**src/rtl/bpi_seq_pkg.sv**
```systemverilog
// Shared types and helpers for the BPI flash scheduler/sequencer.
// The request struct is sized for the board's 26-bit word address, 16-bit flash part.
package bpi_seq_pkg;

    localparam int FLASH_ADDR_W = 26;
    localparam int FLASH_DATA_W = 16;

    typedef enum logic [2:0] {
        S_IDLE,
        S_RD_ACC,
        S_WR_SETUP,
        S_WR_PULSE,
        S_WR_HOLD,
        S_DONE,
        S_TURN
    } state_t;

    typedef struct packed {
        logic                    we;
        logic [FLASH_ADDR_W-1:0] addr;
        logic [FLASH_DATA_W-1:0] wdata;
    } req_t;

    // clog2 of the largest timing value plus one bit of headroom
    function automatic int cnt_width(input int a, input int b, input int c,
                                     input int d, input int e);
        int m;
        int w;
        m = a;
        if (b > m) m = b;
        if (c > m) m = c;
        if (d > m) m = d;
        if (e > m) m = e;
        w = 0;
        while ((1 << w) < m) w++;
        return w + 1;
    endfunction

endpackage

```
**src/rtl/bpi_rr_arb2.sv**
```systemverilog
// Two-port round-robin grant; the pointer remembers which port was served last.
module bpi_rr_arb2 (
    input  logic clk,
    input  logic reset,
    input  logic valid0,
    input  logic valid1,
    input  logic accept,
    output logic grant0,
    output logic grant1
);

    // last_port = 1 means port 1 was served last, so port 0 wins a tie
    logic last_port;

    always_comb begin
        grant0 = valid0 && (!valid1 || last_port);
        grant1 = valid1 && !grant0;
    end

    always_ff @(posedge clk) begin
        if (reset) begin
            last_port <= 1'b1;
        end else if (accept) begin
            last_port <= grant1;
        end
    end

endmodule

```
**src/rtl/bpi_flash_seq.sv**
```systemverilog
// Round-robin scheduler and async read/write timing sequencer for the 16-bit BPI flash.
// Every flash pin and response output comes straight from a register.
module bpi_flash_seq
    import bpi_seq_pkg::*;
#(
    parameter int ADDR_W   = FLASH_ADDR_W,
    parameter int DATA_W   = FLASH_DATA_W,
    parameter int RD_WAIT  = 8,
    parameter int WR_SETUP = 2,
    parameter int WR_PULSE = 6,
    parameter int WR_HOLD  = 2,
    parameter int TURN     = 2
) (
    input  logic              CLK,
    input  logic              RESET,

    input  logic              req0_valid,
    output logic              req0_ready,
    input  logic              req0_we,
    input  logic [ADDR_W-1:0] req0_addr,
    input  logic [DATA_W-1:0] req0_wdata,
    output logic              rsp0_valid,
    output logic [DATA_W-1:0] rsp0_rdata,

    input  logic              req1_valid,
    output logic              req1_ready,
    input  logic              req1_we,
    input  logic [ADDR_W-1:0] req1_addr,
    input  logic [DATA_W-1:0] req1_wdata,
    output logic              rsp1_valid,
    output logic [DATA_W-1:0] rsp1_rdata,

    output logic [0:ADDR_W-1] flash_addr,
    output logic              flash_ce_n,
    output logic              flash_oe_n,
    output logic              flash_we_n,
    output logic              flash_adv_ldn,
    output logic [DATA_W-1:0] flash_data_o,
    output logic [DATA_W-1:0] flash_data_t,
    input  logic [DATA_W-1:0] flash_data_i,
    output logic              busy
);

    localparam int CNT_W = cnt_width(RD_WAIT, WR_SETUP, WR_PULSE, WR_HOLD, TURN);

    localparam logic [CNT_W-1:0] RD_LOAD    = CNT_W'(RD_WAIT - 1);
    localparam logic [CNT_W-1:0] SETUP_LOAD = CNT_W'(WR_SETUP - 1);
    localparam logic [CNT_W-1:0] PULSE_LOAD = CNT_W'(WR_PULSE - 1);
    localparam logic [CNT_W-1:0] HOLD_LOAD  = CNT_W'(WR_HOLD - 1);
    localparam logic [CNT_W-1:0] TURN_LOAD  = CNT_W'((TURN > 0) ? TURN - 1 : 0);

    state_t           state;
    logic [CNT_W-1:0] cnt;
    logic             cur_port;
    logic             grant0;
    logic             grant1;
    logic             accept;
    req_t             sel;

    bpi_rr_arb2 u_arb (
        .clk    (CLK),
        .reset  (RESET),
        .valid0 (req0_valid),
        .valid1 (req1_valid),
        .accept (accept),
        .grant0 (grant0),
        .grant1 (grant1)
    );

    // Ready is held low during reset so nothing is accepted while the FSM is being cleared
    always_comb begin
        req0_ready = (state == S_IDLE) && grant0 && !RESET;
        req1_ready = (state == S_IDLE) && grant1 && !RESET;
        accept     = req0_ready || req1_ready;
    end

    always_comb begin
        sel.we    = req0_we;
        sel.addr  = req0_addr;
        sel.wdata = req0_wdata;
        if (grant1) begin
            sel.we    = req1_we;
            sel.addr  = req1_addr;
            sel.wdata = req1_wdata;
        end
    end

    assign busy = (state != S_IDLE);

    always_ff @(posedge CLK) begin
        if (RESET) begin
            state         <= S_IDLE;
            cnt           <= '0;
            cur_port      <= 1'b0;
            flash_addr    <= '0;
            flash_ce_n    <= 1'b1;
            flash_oe_n    <= 1'b1;
            flash_we_n    <= 1'b1;
            flash_adv_ldn <= 1'b1;
            flash_data_o  <= '0;
            flash_data_t  <= '1;
            rsp0_valid    <= 1'b0;
            rsp0_rdata    <= '0;
            rsp1_valid    <= 1'b0;
            rsp1_rdata    <= '0;
        end else begin
            rsp0_valid <= 1'b0;
            rsp1_valid <= 1'b0;
            case (state)
                S_IDLE: begin
                    if (accept) begin
                        cur_port      <= grant1;
                        flash_addr    <= sel.addr;
                        flash_ce_n    <= 1'b0;
                        flash_adv_ldn <= 1'b0;
                        if (sel.we) begin
                            flash_data_o <= sel.wdata;
                            flash_data_t <= '0;
                            cnt          <= SETUP_LOAD;
                            state        <= S_WR_SETUP;
                        end else begin
                            flash_oe_n   <= 1'b0;
                            flash_data_t <= '1;
                            cnt          <= RD_LOAD;
                            state        <= S_RD_ACC;
                        end
                    end
                end
                S_RD_ACC: begin
                    if (cnt == '0) begin
                        flash_ce_n    <= 1'b1;
                        flash_oe_n    <= 1'b1;
                        flash_adv_ldn <= 1'b1;
                        if (cur_port) begin
                            rsp1_valid <= 1'b1;
                            rsp1_rdata <= flash_data_i;
                        end else begin
                            rsp0_valid <= 1'b1;
                            rsp0_rdata <= flash_data_i;
                        end
                        state <= S_DONE;
                    end else begin
                        cnt <= cnt - 1'b1;
                    end
                end
                S_WR_SETUP: begin
                    if (cnt == '0) begin
                        flash_we_n <= 1'b0;
                        cnt        <= PULSE_LOAD;
                        state      <= S_WR_PULSE;
                    end else begin
                        cnt <= cnt - 1'b1;
                    end
                end
                S_WR_PULSE: begin
                    if (cnt == '0) begin
                        flash_we_n <= 1'b1;
                        cnt        <= HOLD_LOAD;
                        state      <= S_WR_HOLD;
                    end else begin
                        cnt <= cnt - 1'b1;
                    end
                end
                S_WR_HOLD: begin
                    if (cnt == '0) begin
                        flash_ce_n    <= 1'b1;
                        flash_adv_ldn <= 1'b1;
                        flash_data_t  <= '1;
                        flash_data_o  <= '0;
                        if (cur_port) begin
                            rsp1_valid <= 1'b1;
                            rsp1_rdata <= '0;
                        end else begin
                            rsp0_valid <= 1'b1;
                            rsp0_rdata <= '0;
                        end
                        state <= S_DONE;
                    end else begin
                        cnt <= cnt - 1'b1;
                    end
                end
                S_DONE: begin
                    rsp0_rdata <= '0;
                    rsp1_rdata <= '0;
                    if (TURN > 0) begin
                        cnt   <= TURN_LOAD;
                        state <= S_TURN;
                    end else begin
                        state <= S_IDLE;
                    end
                end
                S_TURN: begin
                    if (cnt == '0) begin
                        state <= S_IDLE;
                    end else begin
                        cnt <= cnt - 1'b1;
                    end
                end
                default: state <= S_IDLE;
            endcase
        end
    end

endmodule

```
**config.mk**
```make
export PLATFORM = asap7
export DESIGN_NAME = bpi_flash_seq
export DESIGN_NICKNAME = d
export VERILOG_FILES = /design/src/rtl/bpi_seq_pkg.sv /design/src/rtl/bpi_rr_arb2.sv /design/src/rtl/bpi_flash_seq.sv
export SDC_FILE = /design/constraint.sdc
export NUM_CORES = 1
export LEC_CHECK = 0
export ABC_AREA = 0
export BUFFER_PORTS_ARGS = -buffer_cell BUFx2_ASAP7_75t_R
export CORE_MARGIN = 2.5
export CORE_UTILIZATION = 53
export CORNER = WC
export CTS_BUF_LIST = BUFx4_ASAP7_75t_R
export CTS_CLUSTER_DIAMETER = 5
export DETAILED_ROUTE_END_ITERATION = 10
export GPL_TIMING_DRIVEN = 1
export HOLD_SLACK_MARGIN = 3.0
export PLACE_DENSITY = 0.94
export SLEW_MARGIN = 10
export SYNTH_ARGS = -nofsm -noshare
export SYNTH_HDL_FRONTEND = slang
export SYNTH_SLANG_ARGS = --single-unit
```
**constraint.sdc**
```tcl
# times in ps, capacitances in fF
create_clock -name CLK -period 530 [get_ports CLK]
set_clock_uncertainty 15 [all_clocks]
set_input_delay 79.5 -clock CLK [delete_from_list [all_inputs] [get_ports CLK]]
set_output_delay 79.5 -clock CLK [all_outputs]
set_load 1 [all_outputs]
```
# Word-level counts from Yosys, hierarchy flattened
# Cells that the tools add are included.
# classes
n_bitwise	2
n_reduce_logical	33
addsub	1
n_eq_ne	20
n_mux	42
# ops
cell	n
16-bit 2-to-1 mux	14
16-bit one-hot mux with 3 select lines	2
16-bit one-hot mux with 2 select lines	2
43-bit 2-to-1 mux	1
2-bit inequality test, second input constant	13
4-bit one-hot mux with 5 select lines	1
3-bit 2-to-1 mux	6
3-bit one-hot mux with 6 select lines	1
4-bit 2-to-1 mux	4
5-bit AND reduction	3
3-bit AND reduction	4
3-bit == test, second input constant	3
4-bit AND reduction	2
2-bit nonzero test	4
1-bit 2-to-1 mux	7
3-bit by 2-bit == test with 1-bit output, second input constant	2
1-bit logical AND	6
1-bit one-hot mux with 2 select lines	3
3-bit nonzero test	2
3-bit OR reduction	2
5-bit nonzero test	1
4-bit logical NOT	1
4-bit by 1-bit subtractor with 4-bit output, second input constant	1
3-bit by 1-bit == test with 1-bit output, second input constant	1
8 further kinds	12
# word_totals
out_inout_bits	99
regBits	104
in_bits	106
wordCells	112

# Logic depth before layout (Yosys ltp)
# Gate-level depths: netlist (run 1).
# depth
word_depth	10
depth_mapped	9
ltp_nobuf	5

# Hierarchy
# From an unflattened synthesis (run 1), not the netlist that was laid out.
# unflattened
hier_cells	634
hier_area_um2	71.923
# modules_own_cells
mod	cells_each	area_each_um2	instances	seq_area_each_um2
bpi_flash_seq	627	71.092	1	25.661
bpi_rr_arb2	7	0.831	1	0.292

# Least setup slack after synthesis (run 1)
# OpenSTA, ideal clock, no wires.
# synth_path
kind	flip-flop to flip-flop
from	register cnt[1]
to	register rsp0_rdata[10]
path_buffers	3
arrival_ps	407.8
t_required_ps	488.2
period_less_slack_ps	449.6
slack_ps	80.4
path_stages_with_launch	9
setup_ps	26.8
path_cell_list	DFFHQNx1 -> AND4x1 -> BUFx6f -> AND4x2 -> NOR3x2 -> BUFx6f -> NAND2x1 -> OA211x2 -> BUFx6f
# synth_via
elab_chain_len	3
word_cells_on_any_way	4
classes_between	eq/ne (2); reduce/logical (2)
# synth_lines
element	line_no	text
from (decl)	bpi_flash_seq.sv:53	logic [CNT_W-1:0] cnt;
from (signal assigned)	bpi_flash_seq.sv:143	cnt <= cnt - 1'b1;
from (signal assigned)	bpi_flash_seq.sv:152	cnt <= cnt - 1'b1;
from (signal assigned)	bpi_flash_seq.sv:161	cnt <= cnt - 1'b1;
4-bit logical NOT (*)	bpi_flash_seq.sv:130, bpi_flash_seq.sv:165	
2-bit inequality test (no line)	--	
5-bit AND reduction (no line) (*)	--	
to (signal assigned)	bpi_flash_seq.sv:139	rsp0_rdata <= flash_data_i;
to (decl)	bpi_flash_seq.sv:23	output logic [DATA_W-1:0] rsp0_rdata,
# Every way passes the cells marked *; elsewhere a longest branch is shown, timed or not.
# A chain may end at the register's enable or synchronous reset.

# Worst setup path after layout (run 1)
# layout_path
from	register state[1]
to	output port req0_ready
# layout_via
elab_chain_len	3
# layout_lines
element	line_no	text
from (decl)	bpi_flash_seq.sv:52	state_t state;
from (signal assigned)	bpi_flash_seq.sv:92	state <= S_IDLE;
from (signal assigned)	bpi_flash_seq.sv:120	state <= S_WR_SETUP;
from (signal assigned)	bpi_flash_seq.sv:125	state <= S_RD_ACC;
3-bit logical NOT	bpi_flash_seq.sv:72	req0_ready = (state == S_IDLE) && grant0 && !RESET;
1-bit logical AND (2 in a row)	bpi_flash_seq.sv:72	
to (decl)	bpi_flash_seq.sv:18	output logic req0_ready,
# Every way passes these cells.

==> key figures, run 1 <==
Status
  • Status: complete, no violations

Final layout
  • Area of the multi-input gates: 35.56 um^2
  • Diode count: 0
  • Ratio of cells with drive above 1 in the final layout: 56.87%
  • Fillers: between 600 and 700
  • Reg area: around 26 um^2
  • Final instance area: 87.39 um^2
  • Area growth syn-to-layout: 14.37%
  • Final net count: a little under 900

CTS
  • CTS H-Tree Depth: 3
  • Hold-fix buffers, CTS: 0
  • Clock Sink Count: 89
  • Buffer levels on the longest clock path: 2
  • CTS tree: built
  • Total CTS buffers: 9
  • Clk Latency, worst-skew pair: 95 ps
  • Clock transition at path regs: 43 ps
  • Clk root buf: BUFx4

STA
  • Final slew viol count: 0
  • Final Hold Fails: 0
  • RSZ-0062 raised after global routing: false
  • Slew Limit Headroom: between 40% and 50%
  • Setup TNS: 0 ps
  • Endpoints failing setup: 0
  • Fin crit period: 509.0 ps
  • Max Freq: 1965 MHz
  • Final period util: between 90% and 100%
  • Worst Tran Pin Value: 178.4 ps

Yosys
  • Commonest cells in the netlist: 90 x INVx1, 89 x DFFHQNx1, 76 x AND2x2
  • Area contributors post-synth: DFFHQNx1 34%, OA211x2 9.5%, AND2x2 8.7%, NAND2x1 7.8%, BUFx2 6.3%
  • Top-count cell post-synth: INVx1
  • Mapped Nets: 755
  • Avg Inst Size Synth: between 0.1 and 0.15 um^2
  • Synth area leader: DFFHQNx1
  • Cells after Synth: 649
  • Netlist cell types: 40
  • Seq/Total Area, Yosys: 33.96%
  • Post-synth top area share: 33.96%
  • Synth Flop Type: DFFHQNx1
  • Cell Area, Synth: 76.41 um^2
  • Ys Warns: 1
  • Async SR Flop Fraction: 0%
  • Yosys reg bits: 89

Floorplan
  • Initial Util: 55.15%
  • Die width: between 15 and 20 um
  • Die height: about 17 um
  • Rows: 43
  • I/O pin count: 205
  • Die area: about 290 um^2
  • Core ar.: 138.6 um^2

Worst setup path
  • Crit-path slowest cell: DFFHQNx1
  • CP max stage delay: 96 ps
  • Startpoint Class: flop
  • Crit-path max FO: 8
  • Top delay family on crit path: simple AND/OR/NAND/NOR gates
  • Worst EP arrival: between 400 and 500 ps
  • Required @ worst endpoint: about 440 ps
  • Crit path kind: reg2out
  • Buf/Inv on CP: 2
  • CP cell instances: AND3x1, BUFx3, NAND2x1, AOI211x1, BUFx2
  • Setup crit end kind: output port

Route
  • M3 routed WL: 770 um
  • Via count: 5612
  • WL M2: 612 um
  • ANT nets after route: 0
  • DR WL M4: 311 um
  • Drt total wl: 1867 um
  • DRC errors left: 0
  • DRT Pass-1 Iters: 4
  • WL/cell: 2.176 um
  • Iteration-0 DRC Markers: 136
  • DR vias/cell: roughly 6.5

Run
  • Number of max-cap violations: 0

Global route
  • Tot GR Track Use: ~7.6%
  • Vias in the first global route: 5224
  • Maximum number of pins on one net before global-route repair: 44
  • First-pass GRT wire length: 2786 um
  • Grt ovf: 0

Place
  • Placed Area: 84.80 um^2
  • PortBufs: around 200
  • Hpwl dp: 1502 um
  • Routability Congestion: 0.5577

Power
  • Internal power: between 400 and 500 uW
  • Part of the power in registers: between 30% and 40%
  • Sw Ratio: 36.36%
  • Total power: between 700 and 800 uW
  • Clk pwr share: 11.7%
  • Net Switching: 284.2 uW
  • Leak Pwr: 1.125 uW
  • Combinational share of power: 51.6%
  • Power density cells: 8943 nW/um^2
  • Max IR drop VDD: 0.003494 V

Min path
  • Hold/Removal Path Class: in2reg
[timing repair]
action	4_1_cts	5_1_grt
setup buffers	2	0
endpoints found under the setup margin	1	1
resized for setup	0	1
pin swaps	0	0
[final timing paths]
check / from / to / cells after the start / slack (ps)
worst max-delay path: state[1]$_SDFFE_PP0P_ / req0_ready / 5 / 21
worst min-delay path: req0_valid / cur_port$_SDFFE_PP0P_ / 4 / 20
worst max register to register: cnt[1]$_SDFFE_PP0P_ / flash_data_o[2]$_SDFFE_PP0P_ / 6 / 57
worst min register to register: cnt[2]$_SDFFE_PP0P_ / cnt[2]$_SDFFE_PP0P_ / 1 / 96
[cells by family after synthesis]
logic type / count (synthesis) / share of synthesized area [%]
simple gates: 185 / 22.13
xor+xnor: 2 / 0.4198
flops: 89 / 33.96
compound gates: 162 / 23.81
fa+ha+maj: 1 / 0.1717
buf+inv: 210 / 19.50
[registers in the layout (all words and copies together), names as in the netlist]
name	count
state	3
flash_we_n	1
cur_port	1
flash_oe_n	1
flash_addr	26
rsp1_rdata	16
cnt	4
u_arb.last_port	1
rsp0_rdata	16
flash_data_o	16
rsp0_valid	1
rsp1_valid	1
flash_data_t	1
flash_adv_ldn	1
[power by group through the flow]
stage / registers [uW] / clock network, uW / logic [uW]
after floorplan: 290 / 0 / 370
after global placement: 295 / 0 / 395
after detailed placement: 295 / 0 / 400
after CTS: 287 / 92.2 / 405
after global routing: 290 / 97.3 / 426
final: 287 / 91.3 / 404
[metal layers]
metal  part of all wire, %  GRT usage [%]  up-vias
M5                     9.3          4.001        0
M7                       0              0        -
M3                      41          13.28      427
M2                      33          14.15     2781
M4                      17          6.317      132
M6                       0              0        0
M1                       -              -     2272
[final cells by class]
class	count	area share [%]
clock buffers	9	1.051
clock inverters	7	1.735
inverters	91	4.621
multi-input cells	350	40.69
flip-flops and latches	89	29.70
well taps	86	2.870
repair buffers	226	19.34
[tightest hold or removal path: stages]
cell     delay (ps)
BUFx2            24
NAND2x1          20
AOI22x1          17
NOR2x1           14
[per-stage QoR]
stage          utilization (%)  hold WS (ps)  setup WS (ps)  std cells
5_1_grt                  63.07         16.28          7.808        858
3_5_place_dp             61.20         94.99          70.98        840
3_3_place_gp             61.20         92.53          76.92        840
6_report                 63.07         19.70          21.04        858
4_1_cts                  63.06         16.69          12.44        858
2_1_floorplan                -         83.29          80.40        649
[layout by cell type (no fill, tap or decap), types with 2 or more instances in the layout]
cell type / count
BUFx2: 217
INVx1: 89
DFFHQNx1: 89
AND2x2: 76
NAND2x1: 68
OA211x2: 62
OA21x2: 37
AO21x1: 31
AO22x1: 16
BUFx4: 9
AND3x1: 7
NOR2x1: 7
OR2x2: 5
AND4x2: 5
BUFx6f: 5
OR3x1: 4
BUFx3: 4
AOI211x1: 3
OAI21x1: 3
AOI21x1: 3
OR4x1: 3
CKINVDCx5p33: 3
INVx4: 2
OR5x1: 2
AOI22x1: 2
AO221x1: 2
INVx3: 2
Note: power is estimated with default switching activity, not from simulation.
==> run 2, diff against run 1 <==
- ABC_CLOCK_PERIOD_IN_PS: not set -> 530
- RECOVER_POWER: not set -> 100
- SYNTH_HIERARCHICAL: not set -> 1
- SYNTH_MINIMUM_KEEP_SIZE: not set -> 0
==> run 2 against run 1 <==
  * Worst hold slack worse by 2.1 ps
  * First-iteration DRC count grew 2.2%
  * Global-route usage about the same
  * Synthesized cell count shrank 2.3%
  * Clock power fell by 18%
  * Synthesized area fell by 5.9%
  * Power decreased by 16%
  * Fmax is 1.8% higher
  * Setup slack better by 9.1 ps
  * Non-clock buffer count down 7
  * Via count down 0.86%
  * Largest cell class unchanged
==> key figures, run 2 <==
Status
  • Status: complete, no violations

Final layout
  • Final net count: 884
  • Max reg flops: 26
  • Most common cell after layout, fill and taps aside: BUFx2
  • Ratio of cells with drive above 1 in the final layout: a little under half
  • Commonest non-fill, non-tap cells in the layout: 213 x BUFx2, 90 x INVx1, 89 x DFFHQNx1, 73 x AO21x1, 55 x NOR2x1
  • Top reg by flops: flash_addr
  • Fin cells: 864
  • Fillers: slightly below 700
  • Diode count: 0
  • Area growth syn-to-layout: 17.72%

STA
  • Endpoints failing setup: 0
  • Max Freq: about 2000 MHz
  • Setup TNS: 0 ps
  • Final period util: 94.32%
  • Fin crit period: around 500 ps
  • RSZ-0062 raised after global routing: false
  • Worst Tran Pin Value: around 250 ps
  • Final slew viol count: 0
  • Final Hold Fails: 0
  • Slew Limit Headroom: 23.21%

Power
  • Power density cells: just under 8000 nW/um^2
  • Total power: 652.9 uW
  • Combinational share of power: about half
  • Net Switching: roughly 240 uW
  • Internal power: 410.8 uW
  • Leak Pwr: 1.151 uW
  • Sw Ratio: 36.92%
  • Part of the power in registers: 37.9%
  • Max IR drop VDD: 0.002799 V
  • Clk pwr share: approximately 12%

Route
  • DRC errors left: 0
  • ANT nets after route: 0
  • WL/cell: ~2.1 um
  • Via count: between 5000 and 6000
  • DRT Pass-1 Iters: 4
  • Iteration-0 DRC Markers: 139
  • Drt total wl: 1807 um
  • DR vias/cell: 6.440

Place
  • PortBufs: 204
  • DP Cell Count: around 850
  • Routability Congestion: around 0.56
  • Hpwl dp: 1454 um

CTS
  • PostCTS Resize Cnt: 0
  • Clock transition at path regs: 40 ps
  • CTS tree: built
  • Setup repair bufs after CTS: 0
  • CTS H-Tree Depth: 3
  • Clock Sink Count: 89
  • Buffer levels on the longest clock path: 2
  • Clk Latency, worst-skew pair: 92 ps
  • Total CTS buffers: 9
  • Hold-fix buffers, CTS: 0
  • Clk root buf: BUFx4

Worst setup path
  • Startpoint Class: flop
  • Crit-path max FO: 11
  • Crit path kind: reg2reg
  • Required @ worst endpoint: 589 ps
  • Worst EP arrival: roughly 560 ps
  • Setup crit end kind: flop

Yosys
  • Avg Inst Size Synth: 0.1134 um^2
  • Mapped Nets: 740
  • Compound-cell area share of the yosys netlist: 21.59%
  • Yosys reg bits: 89
  • Cell Area, Synth: 71.92 um^2
  • Main combinational cell family by area after synthesis: simple AND/OR/NAND/NOR gates
  • Area share of fa/ha/maj cells after synthesis: 0%
  • Commonest cells in the netlist: 89 x DFFHQNx1, 89 x INVx1, 73 x AO21x1, 73 x BUFx2, 55 x NOR2x1
  • Synth Flop Type: DFFHQNx1
  • Netlist cell types: 31
  • Seq/Total Area, Yosys: 36.08%
  • Simple-gate share of the synthesized area: roughly a quarter
  • Ys Warns: 33
  • Async SR Flop Fraction: 0%
  • Area contributors post-synth: DFFHQNx1 36%, AO21x1 8.9%, BUFx2 7.4%, NOR2x1 6.7%, AND2x2 6.0%
  • Post-synthesis xor/xnor area fraction: 0.4460%
  • Post-synth top area share: 36.08%
  • Cells after Synth: 634
  • Synth area leader: DFFHQNx1

Run
  • Number of max-cap violations: 0

Global route
  • First-pass GRT wire length: 2728 um
  • Vias in the first global route: 5297
  • Maximum number of pins on one net before global-route repair: 53
  • Tot GR Track Use: 7.620%
  • Grt ovf: 0

Floorplan
  • Die area: about 280 um^2
  • Die height: 16.65 um
  • Die width: 16.65 um
  • Initial Util: about 55%
  • Rows: 42
  • Core ar.: around 130 um^2
  • I/O pin count: roughly 210

Min path
  • Hold/Removal Path Class: in2reg
-- run 2: cell types whose count changed after synthesis, moves of 7 or more --
cell     before  now
NOR2x1        7   55
AO21x1       31   73
OA211x2      62   27
AND3x1        7   40
NAND2x1      68   36
AND2x2       76   49
BUFx3        29    3
AND4x1        1   17
AO22x1       16    1
AO21x2        0   13
BUFx6f       20    8
OA21x2       37   27
BUFx2        66   73
-- run 2: per-layer routing --
metal,global-route usage [%],routed length (um),part of all wire (%)
M2,14.75,611,34
M4,6.578,334,18
M6,0,0,0
M5,3.284,117,6.5
M3,13.22,744,41
M7,0,0,0
-- run 2: worst max-delay path, stage by stage (launching register included) --
cell	delay (ps)
DFFHQNx1	101
OA21x2	55
OR2x2	44
NAND3x2	25
INVx1	40
AO21x2	65
BUFx3	57
AND3x1	43
OA21x2	31
-- run 2: worst paths after layout --
check	startpoint	endpoint	slack [ps]	cells after the start
worst max-delay path	u_arb/last_port$_SDFFE_PP1P_	flash_data_o[4]$_SDFFE_PP0P_	30	8
worst min-delay path	flash_data_i[13]	rsp0_rdata[13]$_SDFFE_PP0P_	18	3
worst max register to register	u_arb/last_port$_SDFFE_PP1P_	flash_data_o[4]$_SDFFE_PP0P_	30	8
worst min register to register	state[0]$_SDFFE_PP0P_	flash_we_n$_SDFFE_PP1P_	92	2
-- run 2: area by class of cell --
cell class | count | area, um^2 | area share, %
Multi-Input combinational cell | 365 | 34.79 | 41.09
Clock buffer | 9 | 0.9185 | 1.085
Timing Repair Buffer | 219 | 16.11 | 19.03
Inverter | 94 | 4.170 | 4.925
Tap cell | 84 | 2.449 | 2.893
Sequential cell | 89 | 25.95 | 30.65
Clock inverter | 4 | 0.2770 | 0.3272
-- run 2: kinds of logic after synthesis --
family	count (synthesis)
AOI/OAI and AO/OA	154
xor gates and xnor gates	2
and+or+nand+nor	209
DFF	89
buffers and inverters	180
-- run 2: power by group through the flow --
stage / registers, uW / logic, uW / clock network (uW)
after CTS: 247 / 333 / 75.8
after floorplan: 254 / 286 / 0
final: 247 / 331 / 74.9
after global placement: 254 / 328 / 0
after detailed placement: 254 / 333 / 0
after global routing: 249 / 350 / 81.2
-- run 2: per-stage QoR --
| step | area, um^2 | setup WS (ps) | hold slack (ps) | utilization, % |
|---|---|---|---|---|
| 5_1_grt | 84.67 | 12.62 | 12.76 | 64.31 |
| 3_3_place_gp | 83.51 | 37.47 | 91.70 | 63.43 |
| 3_5_place_dp | 83.51 | 32.16 | 92.69 | 63.43 |
| 4_1_cts | 84.71 | 41.77 | 16.86 | 64.34 |
| 2_1_floorplan | 71.92 | 78.97 | 82.43 | - |
| 6_report | 84.67 | 30.11 | 17.59 | 64.31 |
==> run 3, diff against run 2 <==
- MAX_ROUTING_LAYER: not set -> M5
- SYNTH_HIERARCHICAL: 1 -> not set
- SYNTH_MINIMUM_KEEP_SIZE: 0 -> not set
==> run 3 against run 2 <==
  * Flip-flop and latch count is the same
  * First-iteration DRC count increased by 3.6%
  * Power rose by 20%
  * Sequential power is 16% higher
  * Clock-buffer cell count stayed put
  * Cell count decreased by 0.81%
  * Sequential share of layout area down 0.87 points
  * Utilization fell by 1.4 points
  * Design area rose by 2.9%
  * Non-clock buffer count up 6
  * Largest cell class unchanged
==> key figures, run 3 (same netlist as run 1, synthesis figures left out) <==
Final layout
  • Fillers: 699
  • Commonest non-fill, non-tap cells in the layout: 221 x BUFx2, 89 x INVx1, 89 x DFFHQNx1, 76 x AND2x2, 68 x NAND2x1
  • Final net count: 872
  • Ratio of cells with drive above 1 in the final layout: 56.42%
  • Area of the multi-input gates: roughly 36 um^2
  • Reg area: ~26 um^2
  • Most common cell after layout, fill and taps aside: BUFx2
  • Max reg flops: 26
  • Area growth syn-to-layout: 14.02%
  • Top reg by flops: flash_addr
  • Diode count: 0

Global route
  • First-pass GRT wire length: 2765 um
  • Maximum number of pins on one net before global-route repair: 44
  • Vias in the first global route: 5228
  • Grt ovf: 0
  • Tot GR Track Use: 9.879%

Worst setup path
  • Crit-path slowest cell: DFFHQNx1
  • Required @ worst endpoint: approximately 440 ps
  • Worst EP arrival: approximately 420 ps
  • CP max stage delay: between 90 and 100 ps
  • R2R setup slack: 21 ps
  • Reg2reg end: rsp1_rdata[14]$_SDFFE_PP0P_
  • FF-to-FF Start: state[0]$_SDFFE_PP0P_
  • Crit-path max FO: 8
  • Startpoint Class: flop
  • Crit path kind: reg2out
  • CP cell instances: AND3x1, BUFx3, NAND2x1, AOI211x1, BUFx2
  • Cells on worst reg2reg path: 7
  • Setup crit end kind: output port

Place
  • PortBufs: 204
  • Hpwl dp: 1498 um
  • Routability Congestion: 0.6178

STA
  • Final slew viol count: 0
  • Slew Limit Headroom: between 20% and 30%
  • Fin crit period: 512.0 ps
  • RSZ-0062 raised after global routing: false
  • Final period util: 96.61%
  • Worst Tran Pin Value: 231.9 ps
  • Endpoints failing setup: 0
  • Setup TNS: 0 ps
  • Final Hold Fails: 0
  • Max Freq: 1953 MHz

CTS
  • Clock Sink Count: slightly below 90
  • Hold-fix buffers, CTS: 0
  • CTS tree: built
  • CTS H-Tree Depth: 3
  • Clock transition at path regs: around 48 ps
  • Clk root buf: BUFx4
  • Total CTS buffers: 9
  • Clk Latency, worst-skew pair: roughly 98 ps
  • Buffer levels on the longest clock path: 2

Route
  • DRT Pass-1 Iters: 4
  • M3 routed WL: between 700 and 800 um
  • Via count: 5560
  • ANT nets after route: 0
  • Uppermost layer routed: M5
  • DR WL M4: 305 um
  • Drt total wl: 1852 um
  • DRC errors left: 0
  • Iteration-0 DRC Markers: 144
  • DR vias/cell: 6.488
  • WL/cell: approximately 2.2 um
  • WL M2: 607 um

Floorplan
  • Die area: 289.2 um^2
  • Die width: between 15 and 20 um
  • Core ar.: 138.6 um^2
  • Initial Util: 55.15%
  • Rows: 43
  • I/O pin count: 205
  • Die height: 17.01 um

Power
  • Total power: 783.8 uW
  • Max IR drop VDD: 0.003395 V
  • Leak Pwr: 1.115 uW
  • Power density cells: 8996 nW/um^2

Run
  • Number of max-cap violations: 0

Min path
  • Hold/Removal Path Class: in2reg
  • Hold Path Origin: RESET
  • Hold Crit Endpoint: cnt[0]$_SDFFE_PP0P_
  • Hold Crit Depth: 2

Status
  • Status: complete, no violations
-- run 3: changes by cell type in the layout (fill, tap and decap cells not counted), moves of 8 or more --
cell     delta
NOR2x1     -48
BUFx2       +8
AO21x1     -42
OA21x2     +10
AND4x1     -14
AND2x2     +27
OA211x2    +35
AO22x1     +15
AND3x1     -32
AO21x2     -13
NAND2x1    +32
-- run 3: final cells by class --
cell class	instances	area share [%]
flip-flops and latches	89	29.79
well taps	86	2.878
clock inverters	7	1.857
inverters	91	4.635
multi-input cells	350	40.76
repair buffers	225	19.03
clock buffers	9	1.054
-- run 3: per-stage QoR --
step | hold slack (ps) | util [%] | std cells | area (um^2) | setup slack (ps)
3_3_place_gp | 92.87 | 61.14 | 839 | 84.71 | 78.78
5_1_grt | 13.73 | 62.89 | 857 | 87.13 | 4.841
3_5_place_dp | 94.46 | 61.14 | 839 | 84.71 | 71.06
4_1_cts | 13.63 | 63.07 | 857 | 87.39 | 4.745
2_1_floorplan | 83.29 | - | 649 | 76.41 | 80.40
6_report | 17.06 | 62.89 | 857 | 87.13 | 17.96
-- run 3: worst max-delay path, delay by kind of cell (launching register included) --
kind / cells / cell delay [ps]
buffers and inverters: 2 / 93
DFF: 1 / 95
and+or+nand+nor: 2 / 100
AOI/OAI and AO/OA: 1 / 31
-- run 3: worst max-delay path by stage --
stage,from,endpoint,slack (ps),cells past startpoint
2_1_floorplan,cnt[1]$_SDFFE_PP0P_,rsp0_rdata[10]$_SDFFE_PP0P_,80,8
3_3_place_gp,cnt[1]$_SDFFE_PP0P_,flash_data_o[0]$_SDFFE_PP0P_,79,6
3_5_place_dp,cnt[1]$_SDFFE_PP0P_,rsp0_rdata[13]$_SDFFE_PP0P_,71,5
4_1_cts,state[1]$_SDFFE_PP0P_,req0_ready,5,5
5_1_grt,state[1]$_SDFFE_PP0P_,req0_ready,5,5
6_report,state[1]$_SDFFE_PP0P_,req0_ready,18,5
-- run 3: where the power goes --
group          internal (uW)  switching [uW]  leakage [uW]
clock                   33.0            63.7        0.0301
combinational            210             190         0.840
sequential               254            31.9         0.245
-- run 3: per-layer routing --
| layer | GRT usage [%] | up-vias |
|---|---|---|
| M3 | 12.95 | 393 |
| M1 | - | 2270 |
| M7 | - | - |
| M2 | 14.19 | 2755 |
| M5 | 4.891 | 0 |
| M6 | - | 0 |
| M4 | 5.809 | 142 |
-- run 3: repair_timing --
| item | in CTS | in global routing |
|---|---|---|
| gates resized for setup | 0 | 1 |
| endpoints found under the setup margin | 1 | 1 |
| setup buffers | 2 | 0 |
